--- src/rtl/nn_pkg.sv ---
// nn_pkg: shared widths, lane/layer limits and fetch FSM encoding for the neuron datapath
package nn_pkg;
    localparam int DATA_W     = 16;
    localparam int ADDR_W     = 12;
    localparam int MAX_N      = 32;
    localparam int MAX_LAYERS = 5;
    localparam int NL_W       = 6;

    typedef enum logic [1:0] {IDLE, FETCH, DRAIN, HOLD} state_e;

    function automatic logic [ADDR_W-1:0] mul_a(input logic [NL_W-1:0] a, input logic [NL_W-1:0] b);
        return ADDR_W'(a) * ADDR_W'(b);
    endfunction
endpackage

--- src/rtl/layer_base_calc.sv ---
// layer_base_calc: registered per-layer weight/bias ROM base addresses, recomputed on start
//   clk, rst   : clock, synchronous active-high reset (clears both tables)
//   start_i    : load new prefix sums from ninl_i
//   ninl_i     : neuron counts of layers 1..4 (layer 5 never contributes to a base)
//   wbase_o    : weight base of layer l at bits [l*ADDR_W +: ADDR_W]
//   bbase_o    : bias base, same packing
module layer_base_calc
    import nn_pkg::*;
(
    input  logic                         clk,
    input  logic                         rst,
    input  logic                         start_i,
    input  logic [(MAX_LAYERS-1)*NL_W-1:0] ninl_i,
    output logic [MAX_LAYERS*ADDR_W-1:0] wbase_o,
    output logic [MAX_LAYERS*ADDR_W-1:0] bbase_o
);
    logic [MAX_LAYERS-2:0][NL_W-1:0]   ninl, fan;
    logic [MAX_LAYERS-1:0][ADDR_W-1:0] wbase_d, wbase_q, bbase_d, bbase_q;

    assign ninl = ninl_i;
    // fan-in of layer 0 is its own width (square input layer), later layers see the previous width
    assign fan  = {ninl[MAX_LAYERS-3:0], ninl[0]};

    always_comb begin
        wbase_d = wbase_q;
        bbase_d = bbase_q;
        if (start_i) begin
            wbase_d[0] = '0;
            bbase_d[0] = '0;
            for (int l = 1; l < MAX_LAYERS; l++) begin
                wbase_d[l] = wbase_d[l-1] + mul_a(fan[l-1], ninl[l-1]);
                bbase_d[l] = bbase_d[l-1] + ADDR_W'(ninl[l-1]);
            end
        end
    end

    always_ff @(posedge clk) begin
        if (rst) begin
            wbase_q <= '0;
            bbase_q <= '0;
        end else begin
            wbase_q <= wbase_d;
            bbase_q <= bbase_d;
        end
    end

    assign wbase_o = wbase_q;
    assign bbase_o = bbase_q;
endmodule

--- src/rtl/weight_bias_fetch.sv ---
// weight_bias_fetch: streams one weight row (and first-row biases) from ROMs into parallel lane registers
//   clk, rst                : clock, synchronous active-high reset
//   start_i                 : inference start, recomputes layer bases and clears fetch_err_o
//   nl1_i..nl5_i            : neurons per layer
//   n_i, i_i                : layer index and input index from the controller
//   weight_en_i, bias_en_i  : fetch window and bias qualifier
//   w_rd_*, b_rd_*          : synchronous-read ROM ports (data one cycle after enable)
//   weight_vec_o/bias_vec_o : lane k at [k*DATA_W +: DATA_W]
//   vec_valid_o             : one-cycle pulse when the row is complete
//   fetch_err_o             : sticky abort/reject flag
module weight_bias_fetch
    import nn_pkg::*;
(
    input  logic                    clk,
    input  logic                    rst,
    input  logic                    start_i,
    input  logic [NL_W-1:0]         nl1_i,
    input  logic [NL_W-1:0]         nl2_i,
    input  logic [NL_W-1:0]         nl3_i,
    input  logic [NL_W-1:0]         nl4_i,
    input  logic [NL_W-1:0]         nl5_i,
    input  logic [NL_W-1:0]         n_i,
    input  logic [NL_W-1:0]         i_i,
    input  logic                    weight_en_i,
    input  logic                    bias_en_i,
    output logic                    w_rd_en_o,
    output logic [ADDR_W-1:0]       w_rd_addr_o,
    input  logic [DATA_W-1:0]       w_rd_data_i,
    output logic                    b_rd_en_o,
    output logic [ADDR_W-1:0]       b_rd_addr_o,
    input  logic [DATA_W-1:0]       b_rd_data_i,
    output logic [MAX_N*DATA_W-1:0] weight_vec_o,
    output logic [MAX_N*DATA_W-1:0] bias_vec_o,
    output logic                    vec_valid_o,
    output logic                    fetch_err_o
);
    state_e                    state_q, state_d;
    logic [MAX_LAYERS*ADDR_W-1:0] wbase_w, bbase_w;
    // tables padded to 8 entries so a 3-bit index never leaves the array; pad layers read as empty
    logic [7:0][ADDR_W-1:0]    wb_tab, bb_tab;
    logic [7:0][NL_W-1:0]      nl_tab;
    logic [NL_W-1:0]           n_sel, n_lanes_q, k_q;
    logic [ADDR_W-1:0]         row_q, brow_q;
    logic [4:0]                cap_k_q;
    logic [MAX_N*DATA_W-1:0]   wvec_q, bvec_q;
    logic we_q, start_q, do_bias_q, cap_q, cap_b_q, valid_q, err_q;
    logic n_ok, bad, trig, abort, last, fetching, new_bias;

    layer_base_calc u_base (
        .clk     (clk),
        .rst     (rst),
        .start_i (start_i),
        .ninl_i  ({nl4_i, nl3_i, nl2_i, nl1_i}),
        .wbase_o (wbase_w),
        .bbase_o (bbase_w)
    );

    assign wb_tab   = (8*ADDR_W)'(wbase_w);
    assign bb_tab   = (8*ADDR_W)'(bbase_w);
    assign nl_tab   = (8*NL_W)'({nl5_i, nl4_i, nl3_i, nl2_i, nl1_i});
    assign n_ok     = n_i < NL_W'(MAX_LAYERS);
    assign n_sel    = n_ok ? nl_tab[n_i[2:0]] : '0;
    assign bad      = ~n_ok | (n_sel == '0) | (n_sel > NL_W'(MAX_N));
    // the cycle after start also triggers so a start coincident with a weight_en rise is not lost
    assign trig     = weight_en_i & (~we_q | start_q) & ~start_i & (state_q == IDLE);
    assign abort    = ~weight_en_i & ((state_q == FETCH) | (state_q == DRAIN));
    assign last     = k_q == n_lanes_q - NL_W'(1);
    assign fetching = state_q == FETCH;
    assign new_bias = bias_en_i & (i_i == '0);

    always_ff @(posedge clk) begin
        if (rst) state_q <= IDLE;
        else     state_q <= state_d;
    end

    always_comb begin
        state_d = state_q;
        case (state_q)
            IDLE:    state_d = (trig & ~bad) ? FETCH : IDLE;
            FETCH:   state_d = abort ? IDLE : (last ? DRAIN : FETCH);
            DRAIN:   state_d = abort ? IDLE : HOLD;
            HOLD:    state_d = weight_en_i ? HOLD : IDLE;
            default: state_d = IDLE;
        endcase
        if (start_i) state_d = IDLE;
    end

    always_comb begin
        w_rd_en_o   = fetching;
        w_rd_addr_o = fetching ? row_q + ADDR_W'(k_q) : '0;
        b_rd_en_o   = fetching & do_bias_q;
        b_rd_addr_o = (fetching & do_bias_q) ? brow_q + ADDR_W'(k_q) : '0;
    end

    always_ff @(posedge clk) begin
        if (rst) begin
            we_q      <= 1'b0;
            start_q   <= 1'b0;
            n_lanes_q <= '0;
            k_q       <= '0;
            row_q     <= '0;
            brow_q    <= '0;
            do_bias_q <= 1'b0;
            cap_q     <= 1'b0;
            cap_b_q   <= 1'b0;
            cap_k_q   <= '0;
            wvec_q    <= '0;
            bvec_q    <= '0;
            valid_q   <= 1'b0;
            err_q     <= 1'b0;
        end else begin
            we_q    <= weight_en_i;
            start_q <= start_i;
            valid_q <= (state_q == DRAIN) & ~abort & ~start_i;
            // ROM data lags the strobe by one cycle, so the lane index travels with it
            cap_q   <= w_rd_en_o;
            cap_b_q <= b_rd_en_o;
            cap_k_q <= k_q[4:0];
            if (cap_q)   wvec_q[cap_k_q*DATA_W +: DATA_W] <= w_rd_data_i;
            if (cap_b_q) bvec_q[cap_k_q*DATA_W +: DATA_W] <= b_rd_data_i;
            if (fetching) k_q <= k_q + NL_W'(1);
            if (start_i) err_q <= 1'b0;
            else if ((trig & bad) | abort) err_q <= 1'b1;
            if (trig & ~bad) begin
                n_lanes_q <= n_sel;
                row_q     <= wb_tab[n_i[2:0]] + mul_a(i_i, n_sel);
                brow_q    <= bb_tab[n_i[2:0]];
                do_bias_q <= new_bias;
                k_q       <= '0;
                wvec_q    <= '0;
                if (new_bias) bvec_q <= '0;
            end
        end
    end

    assign weight_vec_o = wvec_q;
    assign bias_vec_o   = bvec_q;
    assign vec_valid_o  = valid_q;
    assign fetch_err_o  = err_q;
endmodule

--- config.mk ---
export PLATFORM = asap7
export DESIGN_NAME = weight_bias_fetch
export DESIGN_NICKNAME = d
export VERILOG_FILES = /design/src/rtl/nn_pkg.sv /design/src/rtl/layer_base_calc.sv /design/src/rtl/weight_bias_fetch.sv
export SDC_FILE = /design/constraint.sdc
export NUM_CORES = 2
export LEC_CHECK = 0
export BUFFER_PORTS_ARGS = -buffer_cell BUFx2_ASAP7_75t_R
export CAP_MARGIN = 20
export CORE_MARGIN = 3
export CORE_UTILIZATION = 35
export CORNER = TC
export DETAILED_ROUTE_END_ITERATION = 8
export PLACE_DENSITY = 0.54
export RECOVER_POWER = 100
export SKIP_LAST_GASP = 1
export SYNTH_ARGS = -nofsm -noshare
export SYNTH_HDL_FRONTEND = slang
export SYNTH_HIERARCHICAL = 1
export SYNTH_MINIMUM_KEEP_SIZE = 0
export SYNTH_SLANG_ARGS = --single-unit
--- constraint.sdc ---
# times in ps, capacitances in fF
create_clock -name clk -period 2800 [get_ports clk]
set_input_delay 420 -clock clk [delete_from_list [all_inputs] [get_ports clk]]
set_output_delay 420 -clock clk [all_outputs]
set_load 0.5 [all_outputs]
==> flow_summary.json <==
{
  "total_power_mw": 1.33,
  "area_delta_synth_final_pct": 11.3,
  "post-cts-setup-buffers": 0,
  "critPathCaptureType": "register",
  "critPathTopFamily": "buffers and inverters",
  "avgSynthCellArea_sq_um": 0.123,
  "slowest_delay_ps": 152,
  "setup_viol": 0,
  "startpoint_type": "input port",
  "clk_pin_slew_ps": 17,
  "cp_num_buf_inv": 6,
  "p_leak_nw": 957,
  "placed_area_sq_um": 877,
  "synth_warnings": 33,
  "synth_cells": 6705,
  "crit_path_frequent_cell": "BUFx2",
  "fin_cells": 7924,
  "cts_root_buf": "BUFx16f",
  "hpwlAfterDp_microns": 22600,
  "grt_max_degree": 186,
  "start_util_pct": 35.3,
  "dp.cells": 7796,
  "drive_above_1_share_pct": 41.8,
  "utilization_pct": 39.3,
  "cts_tree": "done",
  "critPathKind": "in -> reg",
  "drtIter0Drc": 1771,
  "maxCapViolCount": 0,
  "fin_setup_tns_ps": 0,
  "vias": 63900,
  "nets": 7631,
  "via_per_inst": 8.06,
  "cts_inserted_buffers": 69,
  "finClkSkew_ps": 13.0,
  "routedWlPerCell_microns": 3.93,
  "status": "finished, violations left",
  "clk_latency_ps": 102,
  "nFillCells": 11600,
  "route.detailed.drc": 0,
  "gr-total-overflow": 0,
  "cts.sinks": 1149,
  "powerDensity_nw_per_um2": 1450,
  "rsz0062_at_grt": "no",
  "worstSetupStartpoint": "n_i[0]",
  "die_w_microns": 54.4,
  "post-route-period-util_pct": 59.7,
  "cp.depth": 12,
  "rows": 178,
  "finalMaxSlewViolations": 613,
  "async_flop_share_pct": 0,
  "tightestPinTransition_ps": 520,
  "hold_buffers": 0,
  "synth_seq_cells": 1149,
  "final_area_sq_um": 914,
  "cts_max_level": 3,
  "violations": "max-slew violations",
  "fin_crit_ps": 1673,
  "cp_slowest_cell": "BUFx2",
  "holdCritPathClass": "reg -> reg",
  "drtPass1Iterations": 5,
  "totalWireLength_microns": 31100,
  "yosysSeqAreaShare_pct": 40.8,
  "max_slew_margin_pct": -62.5,
  "min_from": "bias_vec_o[478]",
  "grt_pass1_vias": 53200,
  "r2r_start": "state_q[1]",
  "port_buffers": 1130,
  "hold_viol_final": 0,
  "antenna_left": 0,
  "whs_path_depth": 2,
  "irDropWorstVdd_v": 0.00186,
  "crit_required_ps": 2882,
  "reg2reg_depth": 10,
  "ctsResizeCount": 0,
  "die_h_microns": 54.4,
  "grt.total_usage_pct": 11.9,
  "synth_area_sq_um": 821,
  "antenna_cells": 0,
  "die_area_sq_um": 2960,
  "core-area_sq_um": 2330,
  "synth_ff_type": "DFFHQNx1",
  "clock.fmax_mhz": 598,
  "worstPathArrival_ps": 1755,
  "grt_pass1_wl_microns": 41400,
  "path_max_fanout": 125,
  "ioPinCount": 1131,
  "synth_cell_types": 46,
  "path_cells": "BUFx2 > INVx1 > BUFx2 > AOI21x1 > AOI221x1 > OR5x1 > AND2x2 > OA21x2 > BUFx2 > BUFx2 > BUFx2 > AND3x1",
  "gp_congestion": 0.579,
  "cts.path.max_buffers": 3
}
==> cell usage after synthesis (2+ instances only) <==
library cell	n	area (sq um)
OA211x2	1013	118
INVx2	4	0.233
FAx1	127	25.9
AND4x1	45	4.59
XNOR2x2	93	14.9
AO22x1	12	1.57
OR3x1	78	6.82
AOI22x1	2	0.292
NOR3x1	4	0.642
OA33x2	10	1.46
OA21x2	41	4.18
AND2x4	3	0.437
INVx3	2	0.146
OR2x2	140	12.2
XNOR2x1	3	0.525
AND5x1	6	0.700
BUFx2	545	39.7
AO32x1	7	0.816
AND3x1	214	18.7
AND2x2	395	34.6
NAND2x1	738	64.6
BUFx3	3	0.262
AO221x1	12	1.75
OR5x1	7	0.816
BUFx6f	47	6.85
AO211x2	8	1.87
AOI211x1	4	0.700
AOI21x1	11	1.28
DFFHQNx1	1149	335
OA31x2	2	0.437
AOI221x1	6	1.22
OR4x1	13	1.33
OAI22x1	2	0.292
BUFx12f	4	1.05
NOR2x1	78	6.82
OAI21x1	12	1.40
XOR2x2	39	6.25
INVx1	1349	59.0
AO21x1	431	37.7
MAJx2	40	5.25
==> where the power goes <==
| group | switching [mW] | total [mW] | internal [mW] |
|---|---|---|---|
| Clock | 0.191 | 0.465 | 0.274 |
| Sequential | 0.00358 | 0.504 | 0.500 |
| Combinational | 0.183 | 0.361 | 0.178 |
==> logic make-up after synthesis <==
group / synth area share [%]
AOI/OAI and AO/OA: 21.2
xor gates and xnor gates: 2.64
adders and majority gates: 3.79
buffers and inverters: 13.1
DFF: 40.8
other: 0.00533
and+or+nand+nor: 18.6
==> layer usage <==
metal  track usage [%]  wire length [microns]  vias to the layer above
M2                26.8                  11700                    36100
M3                23.2                  14300                     4380
M5                3.27                   1470                        4
M6                   0                      1                        2
M7                   0                      0                        -
M4                5.05                   3740                      823
M1                   -                      -                    22600
==> sequential cells by signal (all words and copies together) (netlist names), 2 cells and up <==
name and count:
cap_k_q 5, k_q 6, n_lanes_q 6, brow_q 12, weight_vec_o 512, u_base/wbase_o 47
state_q 2, bias_vec_o 512, row_q 12, u_base/bbase_o 28
==> worst paths after layout <==
kind | end | slack (ps)
max | bias_vec_o[478] | 1127
min | bias_vec_o[478] | 68
max reg2reg | bias_vec_o[350] | 1638
min reg2reg | bias_vec_o[478] | 68
==> worst register-to-register path: stages (launching register included) <==
cell      delay [ps]
DFFHQNx1          88
AND4x1            54
NAND2x1           12
OR3x1             29
OR5x1             75
AND2x2           106
OA21x2           127
BUFx2            124
BUFx2            228
BUFx2            150
OA211x2          160
==> metrics by stage <==
step,hold WS (ps),worst slack (ps)
4_1_cts,68.6,1328
3_5_place_dp,67.9,1211
5_1_grt,70.5,1109
2_1_floorplan,64.3,1308
3_3_place_gp,67.1,1226
6_report,68.5,1127
==> cell type report <==
cell class / count / area (sq um) / area share [%]
Timing Repair Buffer: 1205 / 88.8 / 9.71
Sequential cell: 1149 / 335 / 36.6
Clock buffer: 103 / 34.0 / 3.72
Inverter: 1355 / 59.4 / 6.50
Multi-Input combinational cell: 3601 / 379 / 41.4
Tie cell: 44 / 1.92 / 0.210
Tap cell: 446 / 13.0 / 1.42
Clock inverter: 21 / 3.27 / 0.357
==> cells in the final DEF (no fill, tap or decap), types with 10 or more instances in the layout <==
master / instances
BUFx4f: 12
TIELOx1: 44
AND4x1: 45
NAND2x1: 738
XOR2x2: 39
AO221x1: 12
OR2x2: 140
AO22x1: 12
XNOR2x2: 93
AO21x1: 431
BUFx24: 62
AND3x1: 214
OA33x2: 10
AOI21x1: 11
MAJx2: 40
BUFx2: 1155
FAx1: 127
INVx1: 1348
OAI21x1: 12
OA211x2: 1013
BUFx3: 59
OA21x2: 41
OR3x1: 78
NOR2x1: 78
DFFHQNx1: 1147
OR4x1: 13
AND2x2: 397
INVx3: 11
Power figures use the tool's default switching activity.
